$ cat config.mk
export PLATFORM = ihp-sg13g2
export DESIGN_NAME = drive_cmd_ctrl
export DESIGN_NICKNAME = d
export VERILOG_FILES = /design/src/rtl/drive_pkg.sv /design/src/rtl/drive_cmd_ctrl_pwm_ramp_gen.sv /design/src/rtl/drive_cmd_ctrl.sv
export SDC_FILE = /design/constraint.sdc
export NUM_CORES = 1
export LEC_CHECK = 0
export BUFFER_PORTS_ARGS = -buffer_cell sg13g2_buf_1
export CAP_MARGIN = 10
export CORE_AREA = 20 20 177 133
export CTS_CLUSTER_SIZE = 4
export DETAILED_ROUTE_END_ITERATION = 10
export DIE_AREA = 0 0 197 153
export PLACE_DENSITY_LB_ADDON = 0.15
export SETUP_SLACK_MARGIN = 0.1
export SLEW_MARGIN = 20
export SYNTH_ARGS = -nofsm -noshare
export SYNTH_HDL_FRONTEND = slang
export SYNTH_SLANG_ARGS = --single-unit
$ cat constraint.sdc
create_clock -name clk_125mhz -period 2.64 [get_ports clk_125mhz]
set_clock_uncertainty 0.15 [all_clocks]
set_input_delay 0.132 -clock clk_125mhz [delete_from_list [all_inputs] [get_ports clk_125mhz]]
set_output_delay 0.132 -clock clk_125mhz [all_outputs]
set_load 0.01 [all_outputs]
$ cat src/rtl/drive_pkg.sv
// Shared definitions for the drive command path.
// Contents: 3-bit command codes, 7-bit one-hot direction encodings
// (identical to the motor stage), command FSM state type, and helpers for
// code-to-one-hot decode and forward/reverse family classification.
package drive_pkg;

  typedef enum logic [2:0] {
    CMD_FWD   = 3'd0,
    CMD_IDLE  = 3'd1,
    CMD_BWD   = 3'd2,
    CMD_LEFT  = 3'd3,
    CMD_RIGHT = 3'd4,
    CMD_ACC   = 3'd5,
    CMD_DEC   = 3'd6,
    CMD_RSVD  = 3'd7
  } cmd_t;

  localparam logic [6:0] DIR_FORWARD  = 7'b0000001;
  localparam logic [6:0] DIR_IDLE     = 7'b0000010;
  localparam logic [6:0] DIR_BACKWARD = 7'b0000100;
  localparam logic [6:0] DIR_LEFT     = 7'b0001000;
  localparam logic [6:0] DIR_RIGHT    = 7'b0010000;
  localparam logic [6:0] DIR_ACC      = 7'b0100000;
  localparam logic [6:0] DIR_DEC      = 7'b1000000;

  typedef enum logic {
    ST_RUN,
    ST_DEAD
  } state_t;

  // Reserved code 7 falls through to IDLE.
  function automatic logic [6:0] code_to_onehot(input logic [2:0] code);
    logic [6:0] dir;
    case (cmd_t'(code))
      CMD_FWD:   dir = DIR_FORWARD;
      CMD_BWD:   dir = DIR_BACKWARD;
      CMD_LEFT:  dir = DIR_LEFT;
      CMD_RIGHT: dir = DIR_RIGHT;
      CMD_ACC:   dir = DIR_ACC;
      CMD_DEC:   dir = DIR_DEC;
      default:   dir = DIR_IDLE;
    endcase
    return dir;
  endfunction

  function automatic logic is_fwd_family(input logic [6:0] dir);
    return (dir == DIR_FORWARD) || (dir == DIR_ACC);
  endfunction

  function automatic logic is_rev_family(input logic [6:0] dir);
    return (dir == DIR_BACKWARD) || (dir == DIR_DEC);
  endfunction

  function automatic logic is_ramp_dir(input logic [6:0] dir);
    return (dir == DIR_ACC) || (dir == DIR_DEC);
  endfunction

  function automatic logic families_opposite(input logic [6:0] cur, input logic [6:0] nxt);
    return (is_fwd_family(cur) && is_rev_family(nxt)) ||
           (is_rev_family(cur) && is_fwd_family(nxt));
  endfunction

endpackage

$ cat src/rtl/drive_cmd_ctrl_pwm_ramp_gen.sv
// pwm_ramp_gen: free-running PWM period counter with a ramped duty cycle.
// Ports:
//   clk, rst_n  clock / asynchronous active-low reset
//   enable      ramp PWM active (direction being registered is ACC/DEC)
//   restart     first cycle of a new ACC/DEC episode
//   pwm         registered PWM output
// Duty starts at DUTY_START, rises by DUTY_STEP every RAMP_CYCLES enabled
// cycles and saturates at PWM_PERIOD (output constantly high).
module pwm_ramp_gen
  import drive_pkg::*;
#(
  parameter int unsigned PWM_PERIOD  = 1250,
  parameter int unsigned DUTY_START  = 250,
  parameter int unsigned DUTY_STEP   = 25,
  parameter int unsigned RAMP_CYCLES = 1250000
) (
  input  logic clk,
  input  logic rst_n,
  input  logic enable,
  input  logic restart,
  output logic pwm
);

  localparam int unsigned W  = $clog2(PWM_PERIOD + 1);
  localparam int unsigned RW = $clog2(RAMP_CYCLES + 1);

  localparam logic [W-1:0]  PERIOD_W  = W'(PWM_PERIOD);
  localparam logic [W-1:0]  CNT_LAST  = W'(PWM_PERIOD - 1);
  localparam logic [W-1:0]  START_W   = W'(DUTY_START);
  localparam logic [W-1:0]  STEP_W    = W'(DUTY_STEP);
  localparam logic [RW-1:0] RAMP_LAST = RW'(RAMP_CYCLES - 1);

  logic [W-1:0]  cnt;
  logic [W-1:0]  duty;
  logic [W-1:0]  headroom;
  logic [RW-1:0] timer;

  // duty never exceeds PWM_PERIOD, so this cannot underflow; testing the
  // headroom first keeps duty + DUTY_STEP inside W bits.
  assign headroom = PERIOD_W - duty;

  always_ff @(posedge clk or negedge rst_n) begin
    if (!rst_n) begin
      cnt   <= '0;
      duty  <= START_W;
      timer <= '0;
      pwm   <= 1'b0;
    end else begin
      cnt <= (cnt == CNT_LAST) ? '0 : cnt + W'(1);
      pwm <= enable && (cnt < (restart ? START_W : duty));
      if (restart || !enable) begin
        duty  <= START_W;
        timer <= '0;
      end else if (timer == RAMP_LAST) begin
        timer <= '0;
        duty  <= (32'(headroom) <= DUTY_STEP) ? PERIOD_W : duty + STEP_W;
      end else begin
        timer <= timer + RW'(1);
      end
    end
  end

endmodule

$ cat src/rtl/drive_cmd_ctrl.sv
// drive_cmd_ctrl: command stage for the dual-motor H-bridge driver.
// Ports:
//   clk_125mhz, reset_n  clock / asynchronous active-low reset
//   cmd_valid, cmd_code  command handshake input (3-bit code)
//   cmd_ready            high when a command can be accepted
//   direction            registered 7-bit one-hot drive state
//   pwm_signal           ramped PWM, only active in ACC/DEC
//   wdog_trip            one-cycle pulse on command-silence timeout
// Optional feature macro: CMD_WATCHDOG_EN (command-silence watchdog; when
// undefined wdog_trip is tied low and no counter exists).
// A forward<->reverse reversal forces IDLE for DEAD_CYCLES cycles before the
// pending command is applied.
module drive_cmd_ctrl
  import drive_pkg::*;
#(
  parameter int unsigned PWM_PERIOD  = 1250,
  parameter int unsigned DUTY_START  = 250,
  parameter int unsigned DUTY_STEP   = 25,
  parameter int unsigned RAMP_CYCLES = 1250000,
  parameter int unsigned DEAD_CYCLES = 125000,
  parameter int unsigned WDOG_CYCLES = 62500000
) (
  input  logic       clk_125mhz,
  input  logic       reset_n,
  input  logic       cmd_valid,
  input  logic [2:0] cmd_code,
  output logic       cmd_ready,
  output logic [6:0] direction,
  output logic       pwm_signal,
  output logic       wdog_trip
);

  if (DUTY_START > PWM_PERIOD || DEAD_CYCLES == 0 || WDOG_CYCLES == 0) begin : g_bad_params
    $error("drive_cmd_ctrl: invalid parameter set");
  end

  localparam int unsigned DW = $clog2(DEAD_CYCLES + 1);
  localparam logic [DW-1:0] DEAD_LAST = DW'(DEAD_CYCLES - 1);

  state_t        state, state_n;
  logic [6:0]    cmd_dir, dir_n, pending, pending_n;
  logic [DW-1:0] dead_cnt, dead_n;
  logic          accept;
  logic          ramp_en, ramp_restart;

`ifdef CMD_WATCHDOG_EN
  localparam int unsigned WW = $clog2(WDOG_CYCLES + 1);
  localparam logic [WW-1:0] WDOG_LAST = WW'(WDOG_CYCLES - 1);
  localparam logic [WW-1:0] WDOG_FULL = WW'(WDOG_CYCLES);
  logic [WW-1:0] wdog_cnt, wdog_n;
  logic          trip_n;
`endif

  assign accept  = cmd_valid && cmd_ready;
  assign cmd_dir = code_to_onehot(cmd_code);

  always_comb begin
    state_n   = state;
    dir_n     = direction;
    pending_n = pending;
    dead_n    = dead_cnt;
    case (state)
      ST_RUN: begin
        if (accept) begin
          if (families_opposite(direction, cmd_dir)) begin
            dir_n     = DIR_IDLE;
            pending_n = cmd_dir;
            dead_n    = '0;
            state_n   = ST_DEAD;
          end else begin
            dir_n = cmd_dir;
          end
        end
      end
      ST_DEAD: begin
        if (dead_cnt == DEAD_LAST) begin
          dir_n     = pending;
          pending_n = DIR_IDLE;
          dead_n    = '0;
          state_n   = ST_RUN;
        end else begin
          dead_n = dead_cnt + DW'(1);
        end
      end
    endcase
`ifdef CMD_WATCHDOG_EN
    wdog_n = wdog_cnt;
    trip_n = 1'b0;
    if (accept) begin
      wdog_n = '0;
    end else if (wdog_cnt == WDOG_LAST) begin
      wdog_n    = WDOG_FULL;
      trip_n    = 1'b1;
      dir_n     = DIR_IDLE;
      pending_n = DIR_IDLE;
      dead_n    = '0;
      state_n   = ST_RUN;
    end else if (wdog_cnt != WDOG_FULL) begin
      wdog_n = wdog_cnt + WW'(1);
    end
`endif
  end

  always_ff @(posedge clk_125mhz or negedge reset_n) begin
    if (!reset_n) begin
      state     <= ST_RUN;
      direction <= DIR_IDLE;
      pending   <= DIR_IDLE;
      dead_cnt  <= '0;
      cmd_ready <= 1'b1;
    end else begin
      state     <= state_n;
      direction <= dir_n;
      pending   <= pending_n;
      dead_cnt  <= dead_n;
      cmd_ready <= (state_n == ST_RUN);
    end
  end

`ifdef CMD_WATCHDOG_EN
  always_ff @(posedge clk_125mhz or negedge reset_n) begin
    if (!reset_n) begin
      wdog_cnt  <= '0;
      wdog_trip <= 1'b0;
    end else begin
      wdog_cnt  <= wdog_n;
      wdog_trip <= trip_n;
    end
  end
`else
  assign wdog_trip = 1'b0;
`endif

  // The ramp generator is driven from the direction being registered so that
  // pwm_signal switches in the same cycle as direction.
  assign ramp_en      = is_ramp_dir(dir_n);
  assign ramp_restart = ramp_en && (dir_n != direction);

  pwm_ramp_gen #(
    .PWM_PERIOD (PWM_PERIOD),
    .DUTY_START (DUTY_START),
    .DUTY_STEP  (DUTY_STEP),
    .RAMP_CYCLES(RAMP_CYCLES)
  ) u_pwm (
    .clk    (clk_125mhz),
    .rst_n  (reset_n),
    .enable (ramp_en),
    .restart(ramp_restart),
    .pwm    (pwm_signal)
  );

endmodule
$ cat ihp-sg13g2_excerpts/config.mk
# Excerpt of ihp-sg13g2/config.mk
# A value set with ?= is a default, which the design's own settings replace.
export DONT_USE_CELLS += \
sg13g2_lgcp_1 \
sg13g2_sighold \
sg13g2_slgcp_1 \
sg13g2_dfrbp_2
export IO_PLACER_V ?= Metal2
export IO_PLACER_H ?= Metal3
export CORE_MARGIN ?= 17.5
export PLACE_DENSITY ?= 0.65
export MIN_ROUTING_LAYER    ?= Metal2
export MAX_ROUTING_LAYER    ?= Metal5
$ cat ihp-sg13g2_excerpts/tech.lef
# Excerpt of ihp-sg13g2/lef/sg13g2_tech.lef
LAYER Metal2
  TYPE ROUTING ;
  DIRECTION VERTICAL ;
  PITCH 0.48 ;
  WIDTH 0.20 ;
END Metal2
LAYER Metal3
  TYPE ROUTING ;
  DIRECTION HORIZONTAL ;
  PITCH 0.42 ;
  WIDTH 0.20 ;
END Metal3
LAYER Metal4
  TYPE ROUTING ;
  DIRECTION VERTICAL ;
  PITCH 0.48 ;
  WIDTH 0.20 ;
END Metal4
LAYER Metal5
  TYPE ROUTING ;
  DIRECTION HORIZONTAL ;
  PITCH 0.42 ;
  WIDTH 0.20 ;
END Metal5
# Excerpt of ihp-sg13g2/lef/sg13g2_stdcell.lef
SITE CoreSite
  CLASS CORE ;
  SIZE 0.48 BY 3.78 ;
END CoreSite
$ cat ihp-sg13g2_excerpts/setRC.tcl
# Excerpt of ihp-sg13g2/setRC.tcl
# kohm/um and pF/um, for estimates until the routed wires are extracted.
set_layer_rc -layer Metal2 -resistance 2.53519E-03 -capacitance 1.69121E-04
set_layer_rc -layer Metal3 -resistance 1.54329E-03 -capacitance 1.82832E-04
set_layer_rc -layer Metal4 -resistance 6.31424E-04 -capacitance 1.66454E-04
set_layer_rc -layer Metal5 -resistance 6.84051E-04 -capacitance 8.57431E-05
set_wire_rc -signal -resistance 2.07259E-03 -capacitance 1.73072E-04
set_wire_rc -clock -resistance 2.48603E-03 -capacitance 1.44812E-04
$ cat ihp-sg13g2_excerpts/cells.lib
/* Excerpt of the cell library that the flow read, with its values unchanged. Cells: for some kinds
   of gate, the type with the most instances after synthesis of the first run. Some cells of the
   worst setup path after synthesis of the first run are included. Some of that path's arcs have
   their delay table, with only the index points near the path's slews and loads. Further tables are
   examples, with their first few index points only. Everything else is left out. */
/* ihp-sg13g2/lib/sg13g2_stdcell_typ_1p20V_25C.lib */
library (sg13g2_stdcell_typ_1p20V_25C) {
  delay_model : table_lookup;
  capacitive_load_unit (1,pf);
  leakage_power_unit : "1pW";
  time_unit : "1ns";
  voltage_unit : "1V";
  nom_temperature : 25;
  nom_voltage : 1.2;
  operating_conditions (sg13g2_stdcell_typ_1p20V_25C) {
    process : 1;
    temperature : 25;
    voltage : 1.2;
  }
  power_lut_template (POWER_7x7ds1) {
    variable_1 : input_transition_time;
    variable_2 : total_output_net_capacitance;
  }
  lu_table_template (TIMING_DELAY_7x7ds1) {
    variable_1 : input_net_transition;
    variable_2 : total_output_net_capacitance;
  }
  power_lut_template (passive_POWER_7x1ds1) {
    variable_1 : input_transition_time;
  }
  cell (sg13g2_a21oi_1) {
    area : 9.072;
    pin (Y) {
      direction : "output";
      function : "!((A1*A2)+B1)";
      timing () {
        related_pin : "A1";
        timing_sense : negative_unate;
        timing_type : combinational;
        cell_fall (TIMING_DELAY_7x7ds1) {
          index_1 ("0.0186, 0.0966, 0.174");
          index_2 ("0.001, 0.0234");
          values ( \
            "0.0394872, 0.134277", \
            "0.0686326, 0.176287", \
            "0.0868663, 0.213236" \
          );
        }
      }
    }
    pin (A1) {
      direction : "input";
      capacitance : 0.00301392;
    }
    pin (A2) {
      direction : "input";
      capacitance : 0.00304949;
    }
    pin (B1) {
      direction : "input";
      capacitance : 0.00287829;
    }
  }
  cell (sg13g2_and3_1) {
    area : 12.7008;
    pin (X) {
      direction : "output";
      function : "(A*B*C)";
      timing () {
        related_pin : "C";
        timing_sense : positive_unate;
        timing_type : combinational;
        cell_rise (TIMING_DELAY_7x7ds1) {
          index_1 ("0.0966, 0.174");
          index_2 ("0.001, 0.0234");
          values ( \
            "0.132, 0.208011", \
            "0.152779, 0.230248" \
          );
        }
      }
    }
    pin (A) {
      direction : "input";
      capacitance : 0.00253572;
    }
    pin (B) {
      direction : "input";
      capacitance : 0.00251441;
    }
    pin (C) {
      direction : "input";
      capacitance : 0.00252248;
    }
  }
  cell (sg13g2_buf_8) {
    area : 23.5872;
    pin (X) {
      direction : "output";
      function : "A";
      timing () {
        related_pin : "A";
        timing_sense : positive_unate;
        timing_type : combinational;
        cell_rise (TIMING_DELAY_7x7ds1) {
          index_1 ("0.0186, 0.0966, 0.174");
          index_2 ("0.001, 0.1872, 0.312");
          values ( \
            "0.0558704, 0.128711, 0.172578", \
            "0.0936785, 0.167695, 0.211413", \
            "0.118276, 0.194256, 0.23788" \
          );
        }
      }
    }
    pin (A) {
      direction : "input";
      capacitance : 0.00856578;
    }
  }
  cell (sg13g2_dfrbpq_1) {
    area : 48.9888;
    cell_leakage_power : 510.516;
    pin (Q) {
      direction : "output";
      function : "IQ";
      timing () {
        related_pin : "CLK";
        timing_sense : non_unate;
        timing_type : rising_edge;
        cell_rise (TIMING_DELAY_7x7ds1) {
          index_1 ("0.0186, 0.0966, 0.174");
          index_2 ("0.001, 0.0234, 0.039");
          values ( \
            "0.156312, 0.221556, 0.264872", \
            "0.193883, 0.259702, 0.303134", \
            "0.219552, 0.28525, 0.328671" \
          );
        }
      }
    }
    pin (CLK) {
      direction : "input";
      capacitance : 0.00276968;
      internal_power () {
        rise_power (passive_POWER_7x1ds1) {
          index_1 ("0.0186, 0.0966");
          values ( \
            "0.0110468, 0.0106605" \
          );
        }
      }
    }
    pin (D) {
      direction : "input";
      capacitance : 0.00141962;
    }
    pin (RESET_B) {
      direction : "input";
      capacitance : 0.00508666;
    }
    ff (IQ,IQN) {
      clear : "RESET_B'";
      clocked_on : "CLK";
      next_state : "D";
    }
  }
  cell (sg13g2_nand2_1) {
    area : 7.2576;
    cell_leakage_power : 81.2456;
    pin (Y) {
      direction : "output";
      function : "!(A*B)";
    }
    pin (A) {
      direction : "input";
      capacitance : 0.00288593;
    }
    pin (B) {
      direction : "input";
      capacitance : 0.00297812;
    }
  }
  cell (sg13g2_nand4_1) {
    area : 10.8864;
    pin (Y) {
      direction : "output";
      function : "!(A*B*C*D)";
      timing () {
        related_pin : "C";
        timing_sense : negative_unate;
        timing_type : combinational;
        cell_fall (TIMING_DELAY_7x7ds1) {
          index_1 ("0.0186, 0.0966");
          index_2 ("0.001, 0.0234, 0.039");
          values ( \
            "0.0791897, 0.257114, 0.379621", \
            "0.10484, 0.287102, 0.410026" \
          );
        }
      }
    }
    pin (A) {
      direction : "input";
      capacitance : 0.00287103;
    }
    pin (B) {
      direction : "input";
      capacitance : 0.00301034;
    }
    pin (C) {
      direction : "input";
      capacitance : 0.00302907;
    }
    pin (D) {
      direction : "input";
      capacitance : 0.00299934;
    }
  }
  cell (sg13g2_nor2_1) {
    area : 7.2576;
    cell_leakage_power : 82.9235;
    pin (Y) {
      direction : "output";
      function : "!(A+B)";
      internal_power () {
        related_pin : "B";
        rise_power (POWER_7x7ds1) {
          index_1 ("0.0186, 0.0966, 0.174");
          index_2 ("0.001, 0.0234");
          values ( \
            "0.00214703, 0.00254861", \
            "0.00206685, 0.00230515", \
            "0.00221496, 0.00228389" \
          );
        }
      }
    }
    pin (A) {
      direction : "input";
      capacitance : 0.00304068;
    }
    pin (B) {
      direction : "input";
      capacitance : 0.00291906;
    }
  }
  cell (sg13g2_nor3_1) {
    area : 9.072;
    pin (Y) {
      direction : "output";
      function : "!(A+B+C)";
      timing () {
        related_pin : "B";
        timing_sense : negative_unate;
        timing_type : combinational;
        cell_fall (TIMING_DELAY_7x7ds1) {
          index_1 ("0.0186, 0.0966, 0.174");
          index_2 ("0.001, 0.0234");
          values ( \
            "0.0273602, 0.0768107", \
            "0.0555303, 0.123415", \
            "0.071386, 0.158705" \
          );
        }
      }
    }
    pin (A) {
      direction : "input";
      capacitance : 0.00301098;
    }
    pin (B) {
      direction : "input";
      capacitance : 0.00302226;
    }
    pin (C) {
      direction : "input";
      capacitance : 0.00289876;
    }
  }
  cell (sg13g2_o21ai_1) {
    area : 9.072;
    pin (Y) {
      direction : "output";
      function : "!((A1+A2)*B1)";
      timing () {
        related_pin : "A2";
        timing_sense : negative_unate;
        timing_type : combinational;
        cell_rise (TIMING_DELAY_7x7ds1) {
          index_1 ("0.0186, 0.0966");
          index_2 ("0.001, 0.0234");
          values ( \
            "0.0584838, 0.216364", \
            "0.0878974, 0.251992" \
          );
        }
      }
    }
    pin (A1) {
      direction : "input";
      capacitance : 0.00337155;
    }
    pin (A2) {
      direction : "input";
      capacitance : 0.0033406;
    }
    pin (B1) {
      direction : "input";
      capacitance : 0.00320963;
    }
  }
}
# The excerpt's cells in the synthesized netlist of the first run
# synth_cells_by_type
lib_cell,n,area_um2
dfrbpq_1,77,3772.1
nor2_1,59,428.2
nand2_1,41,297.6
o21ai_1,34,308.4
a21oi_1,17,154.2
nor3_1,12,108.9
nand4_1,11,119.8
and3_1,7,88.9
buf_8,4,94.3
other types (31),281,3063.8
all cells,543,8436.2

# Cell delays on the worst setup path before layout of the first run
# OpenSTA, ideal clock, no wires.
# synth_launch
path_kind,reg-to-reg
launch_clock_arrival_ns,0.0000
# synth_path_arcs
lib_cell,pins,edges,input_transition_ns,fanout,load_pF,cell_delay_ns
dfrbpq_1,CLK->Q,rise->rise,0.0000,5,0.0173,0.1948
and3_2,B->X,rise->rise,0.0799,1,0.0087,0.1616
buf_8,A->X,rise->rise,0.0454,7,0.0199,0.0763
nand4_1,D->Y,rise->fall,0.0247,1,0.0036,0.1052
buf_4,A->X,fall->fall,0.0842,7,0.0258,0.1113
nor4_2,C->Y,fall->rise,0.0363,1,0.0087,0.1433
buf_8,A->X,rise->rise,0.1464,10,0.0306,0.1215
nor3_1,B->Y,rise->fall,0.0344,2,0.0054,0.0436
nor4_1,C->Y,fall->rise,0.0361,2,0.0057,0.1588
and3_1,C->X,rise->rise,0.1585,1,0.0087,0.1752
buf_8,A->X,rise->rise,0.0556,5,0.0202,0.0814
a21oi_1,A1->Y,rise->fall,0.0253,1,0.0032,0.0512
o21ai_1,A2->Y,fall->rise,0.0456,1,0.0031,0.0839
nand4_1,C->Y,rise->fall,0.0716,1,0.0026,0.1098
nor2b_2,B_N->Y,fall->fall,0.0734,1,0.0014,0.0965
# synth_capture
arrival_time_ns,1.7144
required_time_ns,2.3704
path_slack_ns,0.6560

==> results of run 1 <==
-- layer usage --
layer	global-route usage, %	vias up	routed length [microns]
Metal1	-	1950	-
Metal2	14.5	1730	6480
Metal3	11.3	109	6700
Metal4	0.0884	0	530
Metal5	0	-	0
-- flip-flops by register name, summed over array words and instances (netlist names) --
| register | count |
|---|---|
| cmd_ready | 1 |
| dead_cnt | 17 |
| direction | 7 |
| pending | 7 |
| state | 1 |
| u_pwm.cnt | 11 |
| u_pwm.duty | 11 |
| u_pwm.pwm | 1 |
| u_pwm.timer | 21 |
-- worst register-to-register path: stages (launching register included) --
cell and delay, ps:
dfrbpq_1 210, nor2_1 110, nand4_1 140, buf_1 170
nor4_2 340, buf_1 190, a21oi_1 80, mux2_1 140
and4_1 150, buf_1 130, o21ai_1 120, a22oi_1 100
nand4_1 60, nor2b_2 110
-- area by class of cell --
cell class | instances | area (sq um)
clock buffer | 17 | 749
timing repair buffer | 47 | 357
tie | 1 | 7.26
clock inverter | 3 | 16.3
sequential | 77 | 3770
multi-input combinational | 384 | 3960
inverter | 39 | 214
fill | 964 | 8080
-- kinds of logic (layout without fill, tap and decap cells) --
logic type      Yosys count  in the layout  synth area share, %
simple gates            237            237                 25.8
compound gates           90             90                 11.2
buf+inv                  81            106                 8.28
flops                    77             77                 44.7
xor+xnor                 54             54                 9.29
mux                       3              3                0.645
other cells               1              1               0.0860
-- report_power, final --
part	internal, mW	total (mW)	switching, mW
registers	1.76	1.87	0.113
clock network	0.909	1.29	0.377
logic	0.242	0.643	0.400
total	2.91	3.80	0.890
-- path summary, 6_finish.rpt --
kind / endpoint / from
max in group asynchronous: pending[5] / reset_n
min: u_pwm.duty[5] / reset_n
max: u_pwm.pwm / dead_cnt[5]
min reg2reg: pending[2] / pending[2]
min in group clk_125mhz: pending[2] / cmd_code[2]
max reg2reg: u_pwm.pwm / dead_cnt[5]
-- layout by cell type (no fill, tap or decap), types with 3 or more instances in the layout --
cell	instances
nand3_1	31
nor2b_2	3
a21o_1	7
buf_1	44
o21ai_1	34
a21oi_1	17
nor2_1	59
a221oi_1	12
and4_1	7
xnor2_1	32
mux2_1	3
a22oi_1	19
nand2_1	41
nor3_1	12
inv_1	41
nor2b_1	9
and2_1	11
nor4_1	10
or2_1	5
nand3b_1	6
nand2b_1	10
or3_1	3
and3_1	7
xor2_1	22
dfrbpq_1	77
nand4_1	11
buf_16	16
-- stage by stage --
| step | power [mW] | std cells | instance area [sq um] |
|---|---|---|---|
| floorplan | 2.36 | 543 | 8440 |
| global placement | 2.51 | 543 | 8260 |
| detailed placement | 2.50 | 543 | 8260 |
| CTS | 3.80 | 563 | 9020 |
| global route | 3.94 | 568 | 9080 |
| finish | 3.80 | 568 | 9080 |
==> summary.txt, run 1 <==
Status
  – Status: finished with violations
  – Failing checks: fanout limit

Setup path
  – Startpoint types: flop
  – Worst path arrival time: 2350 ps
  – CP Capture Type: flop
  – Crit-path leading delay family: simple AND/OR/NAND/NOR gates
  – Buf+Inv Stages, Crit Path: 3
  – Critical-path cell list: nor2_1, nand4_1, buf_1, nor4_2, buf_1, a21oi_1, mux2_1, and4_1, buf_1, o21ai_1, a22oi_1, nand4_1, nor2b_2
  – CP Max Fanout: 7
  – Crit-path most repeated cell: buf_1
  – Worst R2R Path Depth: 13
  – Crit path kind: reg -> reg
  – CP Depth: 13
  – Critical Path Slowest Stage Cell: nor4_2
  – Max incr delay on CP: 340 ps
  – Worst Path Required: 2660 ps
  – Flop2flop setup slack: 310 ps

STA
  – Final hold vios: 0
  – Highest clock rate: 0.430 GHz
  – Worst-Margin Slew: 470 ps
  – Setup TNS: 0 ps
  – WHS: 33.3 ps
  – Relative slew slack: 81.2%
  – Number of setup violations in the final report: 0
  – Fin. max-slew vios: 0
  – RSZ-0062 raised after global routing: no
  – Final WS setup: 313 ps
  – Final period utilization: 88.1%
  – Min Tclk post-route: 2330 ps
  – Max-fanout violation count: 1

Logic synthesis
  – Count leader, synth: dfrbpq_1
  – Synth Instances: 543
  – Yosys warnings: 1
  – Sequential share of the synthesized area: 44.7%
  – Synth cell count leaders: dfrbpq_1, nor2_1, nand2_1
  – Synthesized cell area: 0.00844 sq mm
  – Synthesized flop and latch total: 77
  – Post-synth top area share: 44.7%
  – Ranking of synthesized cells by area: dfrbpq_1, xnor2_1, nor2_1, xor2_1, o21ai_1
  – Post-synth cell types: 40
  – Top_reg_cell synth: dfrbpq_1
  – Syn_area_per_cell: 15.5 sq um
  – Area leader, netlist: dfrbpq_1
  – Synthesized Nets: 549

GRT
  – Vias in the first global route: 3906
  – Global-route wire length before repair: 22900 microns
  – GRT overflow: 0
  – Initial antenna violation count: 0
  – Largest net degree at the start of global routing: 17
  – Total Routing Usage GR: 6.40%

Die
  – # Taps: 0
  – I/O Pins: 16
  – Starting Density: 49.2%
  – Die area: 0.0301 sq mm
  – Die height: 153 microns
  – Chip width: 197 microns
  – Rows: 29
  – Core area: 0.0172 sq mm

CTS
  – CTS tree: done
  – Clk slew on worst S/H paths: 30 ps
  – Longest Clk Path Bufs: 2
  – Hold buffer count at CTS: 0
  – Clk sinks: 77
  – Num CTS Buffers: 17
  – H-tree level count: 4
  – Later-pin clock latency in the skew report: 290 ps
  – Post-CTS setup buffers: 0
  – Clk Tree Root Cell: buf_8
  – Post-CTS Resized: 0

Detailed routing
  – Routed Antenna Nets: 0
  – Vias: 3789
  – DR pass1 iterations: 4
  – # DRC: 0
  – WL per Instance: 24.1 microns
  – DRT Wirelength: 13700 microns
  – DRT iter0 DRCs: 275
  – Via density: 6.67

Placed design
  – GP Congestion: 0.481
  – I/O Buffers: 14
  – Pre-CTS setup slack: 203 ps
  – DP HPWL: 10300 microns

Pwr
  – Maximum vdd drop: 6.15 mV
  – Leakage: 551 nW
  – Cell area power density: 418 mW/mm^2

Layout
  – Area Growth Syn to Fin: 7.57%
  – Nets@finish: 573
  – Post-layout util: 52.9%
  – Share of cells above drive strength 1: 6.16%
  – ANT cells: 0

Run
  – MaxCap Viol Count: 0

Worst hold path
  – Worst min-delay path class: in -> async
(Power assumes the default switching activity.)
==> run 2, diff against run 1 <==
- clock period: 2.64 -> 2.2 ns (I/O delays scaled with it)
==> run 2 against run 1 <==
- the run still ends with fanout limit unresolved
- power grew 25%
- count of clock-buffer cells in the layout stayed put
- critical path depth increased by 1
- worst hold slack lost 6.0 ps
- first-iteration DRC count shrank 0.36%
- critical path type is now in -> reg
- highest routed layer is now Metal5
==> summary.txt, run 2 (synthesis results as in run 1) <==
STA
  – Final period utilization: 95.1%
  – Max-fanout violation count: 1 (unchanged)
  – RSZ-0062 raised after global routing: yes (was no)
  – Relative slew slack: 79.4% (was 81.2%)
  – Number of setup violations in the final report: 0 (unchanged)
  – WHS: 27.4 ps (was 33.3 ps)
  – Min Tclk post-route: 2090 ps
  – Fin. max-slew vios: 0 (unchanged)
  – Final hold vios: 0 (unchanged)
  – Highest clock rate: 0.478 GHz
  – Worst-Margin Slew: 516 ps (was 470 ps)

Detailed routing
  – DR pass1 iterations: 4 (unchanged)
  – Metal3 WL post-DR: 7280 microns (was 6700 microns)
  – WL per Instance: 24.2 microns (was 24.1 microns)
  – DRT Wirelength: 15100 microns (was 13700 microns)
  – Via density: 6.46 (was 6.67)
  – Vias: 4016 (was 3789)
  – Metal4 wire len: 560 microns (was 530 microns)
  – # DRC: 0 (unchanged)
  – Metal2 WL: 7180 microns (was 6480 microns)
  – Routed Antenna Nets: 0 (unchanged)
  – DRT iter0 DRCs: 274 (was 275)

Layout
  – Share of cells above drive strength 1: 11.1% (was 6.16%)
  – Post-layout util: 56.3% (was 52.9%)
  – Number of flip-flops in the largest register: 21 (unchanged)
  – ANT cells: 0 (unchanged)
  – Most frequent cells in the layout: buf_1, dfrbpq_1, nor2_1 (was dfrbpq_1, nor2_1, buf_1)
  – Commonest non-fill, non-tap cell in the layout: buf_1 (was dfrbpq_1)
  – Area Growth Syn to Fin: 14.5% (was 7.57%)
  – Nets@finish: 627 (was 573)
  – Fill cells: 967 (was 964)
  – Largest regs: u_pwm.timer (21), dead_cnt (17) (unchanged)
  – Most flops, register: u_pwm.timer (unchanged)

Setup path
  – Worst Path Required: 2230 ps (was 2660 ps)
  – Startpoint types: primary input (was flop)
  – Crit path kind: in -> reg (was reg -> reg)
  – CP Capture Type: flop (unchanged)
  – Reg-to-reg endpoint: u_pwm.pwm (unchanged)
  – Flop2flop setup slack: 130 ps (was 310 ps)
  – Worst path arrival time: 2120 ps (was 2350 ps)
  – Worst R2R Path Depth: 12 (was 13)
  – CP Max Fanout: 8 (was 7)
  – R2R Path Start: direction[0] (was dead_cnt[5])

Worst hold path
  – Hold Crit Depth: 3
  – Hold Path End: pending[0]
  – HP Start: cmd_code[0]
  – Worst min-delay path class: in -> reg (was in -> async)

CTS
  – Num CTS Buffers: 17 (unchanged)
  – Clk Tree Root Cell: buf_8 (unchanged)
  – Clk sinks: 77 (unchanged)
  – Longest Clk Path Bufs: 2 (unchanged)
  – CTS tree: done (unchanged)
  – Later-pin clock latency in the skew report: 300 ps (was 290 ps)
  – Clk slew on worst S/H paths: 30 ps (about the same)
  – H-tree level count: 4 (unchanged)

Die
  – Rows: 29 (unchanged)
  – Die height: 153 microns (unchanged)
  – I/O Pins: 16 (unchanged)
  – # Taps: 0 (unchanged)
  – Starting Density: 49.2% (unchanged)
  – Chip width: 197 microns (unchanged)
  – Die area: 0.0301 sq mm (unchanged)
  – Core area: 0.0172 sq mm (unchanged)

GRT
  – Total Routing Usage GR: 6.77% (was 6.40%)
  – Global-route wire length before repair: 24300 microns (was 22900 microns)
  – Largest net degree at the start of global routing: 17 (unchanged)
  – Vias in the first global route: 4012 (was 3906)
  – GRT overflow: 0 (unchanged)
  – Initial antenna violation count: 0 (unchanged)

Placed design
  – GP Congestion: 0.480 (was 0.481)
  – I/O Buffers: 14 (unchanged)
  – DP HPWL: 11100 microns (was 10300 microns)

Pwr
  – Maximum vdd drop: 10.3 mV (was 6.15 mV)
  – Cell area power density: 492 mW/mm^2 (was 418 mW/mm^2)
  – Leakage: 516 nW (was 551 nW)

Status
  – Status: finished with violations (unchanged)
  – Failing checks: fanout limit (unchanged)

Run
  – MaxCap Viol Count: 0 (unchanged)
[run 2: cell types whose count changed in the layout (fill, tap and decap cells not counted), moves of 6 or more]
cell and delta:
buf_2 +10, dfrbpq_2 +6, buf_1 +35, dfrbpq_1 -6
[run 2: area by class of cell]
class,count,area (sq um),area share [%]
clock buffers,17,749,7.76
multi-input cells,384,4030,41.7
flip-flops and latches,77,3780,39.2
inverters,39,218,2.25
tie cells,1,7.26,0.0751
clock inverters,3,16.3,0.169
repair buffers,101,856,8.87
[run 2: through the flow]
step           instance area, sq um  setup TNS (ps)  power (mW)  cells  setup slack, ps
2_1_floorplan                  8440               0        2.83    543              216
3_3_place_gp                   8440               0        3.04    567             39.7
3_5_place_dp                   8440           -17.0        3.06    567            -17.0
4_1_cts                        9340               0        4.65    595             89.4
5_1_grt                        9660               0        4.94    622             44.9
6_report                       9660               0        4.76    622              108
[run 2: routing by layer]
layer | GRT usage [%] | share of wire (%) | vias to the layer above
Metal1 | - | - | 2054
Metal2 | 15.6 | 48 | 1846
Metal3 | 11.9 | 48 | 114
Metal4 | 0.0295 | 3.7 | 2
Metal5 | 0 | 0.24 | -
[run 2: how the worst max path moves through the flow]
stage,startpoint,end,slack [ps],cells after the start
5_1_grt,cmd_code[2],u_pwm.pwm,40,14
2_1_floorplan,dead_cnt[0],u_pwm.pwm,220,14
3_3_place_gp,dead_cnt[1],u_pwm.pwm,40,12
6_report,cmd_code[1],u_pwm.pwm,110,14
3_5_place_dp,dead_cnt[1],u_pwm.pwm,-20,11
4_1_cts,dead_cnt[3],u_pwm.pwm,90,12
[run 2: repair_timing]
item | CTS | global route
hold endpoints to repair | 6 | 0
setup buffers | 5 | 27
pin swaps | 5 | 22
hold buffers | 3 | 0
gates resized for setup | 4 | 27
setup endpoints to repair | 32 | 32
[run 2: worst max-delay path: stages]
cell and delay [ps]:
dlygate4sd3_1 360, buf_2 100, buf_8 80, or4_1 260, buf_2 110, a21o_1 130
a22oi_1 100, mux2_1 130, and4_2 270, buf_8 110, o21ai_1 60, a221oi_1 170
o21ai_1 90, nor2b_2 50
[run 2: report_power, final]
| part | internal, mW | switching [mW] |
|---|---|---|
| sequential | 2.11 | 0.106 |
| combinational | 0.415 | 0.570 |
| clock | 1.09 | 0.461 |
==> run 3, diff against run 2 <==
- PLACE_DENSITY_LB_ADDON: 0.15 -> 0.12
- clock period: 2.2 -> 2.6 ns (I/O delays scaled with it)
==> run 3 against run 2 <==
- the run still ends with fanout limit unresolved
- worst setup slack better by 180 ps
- register-to-register slack improved by 160 ps
- final cell count fell by 8.7%
- final area is 6.0% lower
- clock power decreased by 15%
- sequential cell count unchanged
- count of clock-buffer cells in the layout unchanged
- first-iteration DRC count fell by 11%
- utilization decreased by 3.4 points
- wire length is 6.2% lower
- combinational power is 34% lower
- non-clock buffer count decreased by 54
==> summary.txt, run 3 (synthesis results as in run 1) <==
STA
  – Highest clock rate: 0.432 GHz
  – Max-fanout violation count: 1 (unchanged)
  – Number of setup violations in the final report: 0 (unchanged)
  – Relative slew slack: 81.2% (was 79.4%)
  – Worst-Margin Slew: 472 ps (was 516 ps)
  – Final period utilization: 89.0%
  – Final WS setup: 285 ps (was 108 ps)
  – RSZ-0062 raised after global routing: no (was yes)
  – Min Tclk post-route: 2310 ps
  – Fin. max-slew vios: 0 (unchanged)
  – Setup TNS: 0 ps (unchanged)
  – Final hold vios: 0 (unchanged)

CTS
  – Longest Clk Path Bufs: 2 (unchanged)
  – Num CTS Buffers: 17 (unchanged)
  – Later-pin clock latency in the skew report: 290 ps (was 300 ps)
  – Clk sinks: 77 (unchanged)
  – Clk slew on worst S/H paths: 30 ps (about the same)
  – Clk Tree Root Cell: buf_8 (unchanged)
  – CTS tree: done (unchanged)
  – H-tree level count: 4 (unchanged)
  – Post-CTS Resized: 0 (was 4)

Detailed routing
  – DRT iter0 DRCs: 245 (was 274)
  – WL per Instance: 24.9 microns (was 24.2 microns)
  – DR pass1 iterations: 5 (was 4)
  – Metal3 WL post-DR: 6910 microns (was 7280 microns)
  – Via density: 6.54 (was 6.46)
  – Routed Antenna Nets: 0 (unchanged)
  – DRT Wirelength: 14100 microns (was 15100 microns)
  – Metal2 WL: 6960 microns (was 7180 microns)
  – Metal4 wire len: 220 microns (was 560 microns)
  – Vias: 3715 (was 4016)
  – # DRC: 0 (unchanged)

Layout
  – Most flops, register: u_pwm.timer (unchanged)
  – Nets@finish: 573 (was 627)
  – Area Growth Syn to Fin: 7.59% (was 14.5%)
  – Largest regs: u_pwm.timer (21), dead_cnt (17) (unchanged)
  – Number of flip-flops in the largest register: 21 (unchanged)
  – Share of cells above drive strength 1: 6.34% (was 11.1%)
  – Final std cells w/o fill: 568 (was 622)
  – ANT cells: 0 (unchanged)
  – Commonest non-fill, non-tap cell in the layout: dfrbpq_1 (was buf_1)
  – Post-route cell area: 0.00908 sq mm (was 0.00966 sq mm)
  – Most frequent cells in the layout: dfrbpq_1, nor2_1, buf_1 (was buf_1, dfrbpq_1, nor2_1)

Setup path
  – CP Capture Type: flop (unchanged)
  – Max incr delay on CP: 330 ps (was 360 ps)
  – Critical-path cell list: buf_1, nand4_1, nor4_1, o21ai_1, a221oi_1, nand3_1, o21ai_1, and3_1, o21ai_1, nor2b_2 (was dlygate4sd3_1, buf_2, buf_8, or4_1, buf_2, a21o_1, a22oi_1, mux2_1, and4_2, buf_8, o21ai_1, a221oi_1, o21ai_1, nor2b_2)
  – Worst Path Required: 2630 ps (was 2230 ps)
  – Worst path arrival time: 2340 ps (was 2120 ps)
  – Buf+Inv Stages, Crit Path: 1 (was 5)
  – Worst setup startpoint: state (was cmd_code[1])
  – Startpoint types: flop (was primary input)
  – CP Max Fanout: 8 (unchanged)
  – Crit-path leading delay family: simple AND/OR/NAND/NOR gates (was buffers and inverters)
  – Critical Path Slowest Stage Cell: nand3_1 (was dlygate4sd3_1)
  – R2R Path Start: state (was direction[0])
  – Crit path kind: reg -> reg (was in -> reg)
  – Crit-path most repeated cell: o21ai_1

Die
  – Die area: 0.0301 sq mm (unchanged)
  – Rows: 29 (unchanged)
  – I/O Pins: 16 (unchanged)
  – Starting Density: 49.2% (unchanged)
  – # Taps: 0 (unchanged)
  – Chip width: 197 microns (unchanged)
  – Die height: 153 microns (unchanged)
  – Core area: 0.0172 sq mm (unchanged)

Run
  – MaxCap Viol Count: 0 (unchanged)

GRT
  – Initial antenna violation count: 0 (unchanged)
  – Largest net degree at the start of global routing: 17 (unchanged)
  – GRT overflow: 0 (unchanged)
  – Global-route wire length before repair: 23700 microns (was 24300 microns)
  – Total Routing Usage GR: 6.58% (was 6.77%)
  – Vias in the first global route: 3921 (was 4012)

Placed design
  – DP HPWL: 10700 microns (was 11100 microns)
  – Pre-CTS setup slack: 259 ps (was -17.0 ps)
  – I/O Buffers: 14 (unchanged)
  – GP Congestion: 0.482 (was 0.480)
  – Dpl cells: 546 (was 567)
  – Cell Area, Placed: 0.00828 sq mm (was 0.00844 sq mm)

Status
  – Status: finished with violations (unchanged)
  – Failing checks: fanout limit (unchanged)

Pwr
  – Maximum vdd drop: 5.83 mV (was 10.3 mV)
  – NetSw: 915 uW (was 1.14 mW)
  – Clock share of power: 34.0% (was 32.6%)
  – Cell area power density: 426 mW/mm^2 (was 492 mW/mm^2)
  – Power Internal: 2.95 mW (was 3.62 mW)
  – Combinational share of power: 16.8% (was 20.7%)
  – Sw Ratio: 23.7% (was 23.9%)
  – Flop pwr share: 49.3% (was 46.7%)
  – Leakage: 550 nW (was 516 nW)

Worst hold path
  – Worst min-delay path class: in -> async (was in -> reg)
run 3: final cells by class:
class,count,area [sq um]
fill,962,8080
clock buffer,17,749
inverter,39,214
multi-input combinational,384,3960
tie,1,7.26
sequential,77,3770
timing repair buffer,47,359
clock inverter,3,16.3
run 3: routing by layer:
| layer | track usage, % | vias up | share of wire [%] |
|---|---|---|---|
| Metal1 | - | 1951 | - |
| Metal2 | 15.0 | 1705 | 49 |
| Metal3 | 11.6 | 55 | 49 |
| Metal4 | 0.0590 | 4 | 1.6 |
| Metal5 | 0 | - | 0.19 |
run 3: power groups by stage:
stage                     combinational [mW]  sequential (mW)  clock (mW)
after floorplan                        0.533             1.86           0
after global placement                 0.630             1.91           0
after detailed placement               0.639             1.92           0
after CTS                              0.644             1.90        1.33
after global routing                   0.727             1.92        1.38
final                                  0.649             1.90        1.31
run 3: through the flow:
step | hold WS, ps | power, mW | utilization, %
CTS | 11.1 | 3.88 | 52.8
global route | 15.9 | 4.03 | 52.9
global placement | 141 | 2.54 | 48.3
floorplan | 77.0 | 2.39 | -
detailed placement | 140 | 2.56 | 48.3
finish | 14.8 | 3.87 | 52.9
run 3: path summary, 6_finish.rpt:
path / endpoint / slack [ps] / depth (start not counted)
worst max-delay path: u_pwm.pwm / 290 / 10
worst min-delay path: u_pwm.timer[18] / 10 / 1
worst max register to register: u_pwm.pwm / 290 / 10
worst min register to register: pending[4] / 150 / 1
max in group asynchronous: dead_cnt[14] / 1660 / 4
min in group clk_125mhz: pending[2] / 30 / 4
run 3: what timing repair did:
item,4_1_cts,5_1_grt
setup buffers,0,2
hold buffers,0,0
endpoints found under the setup margin,0,8
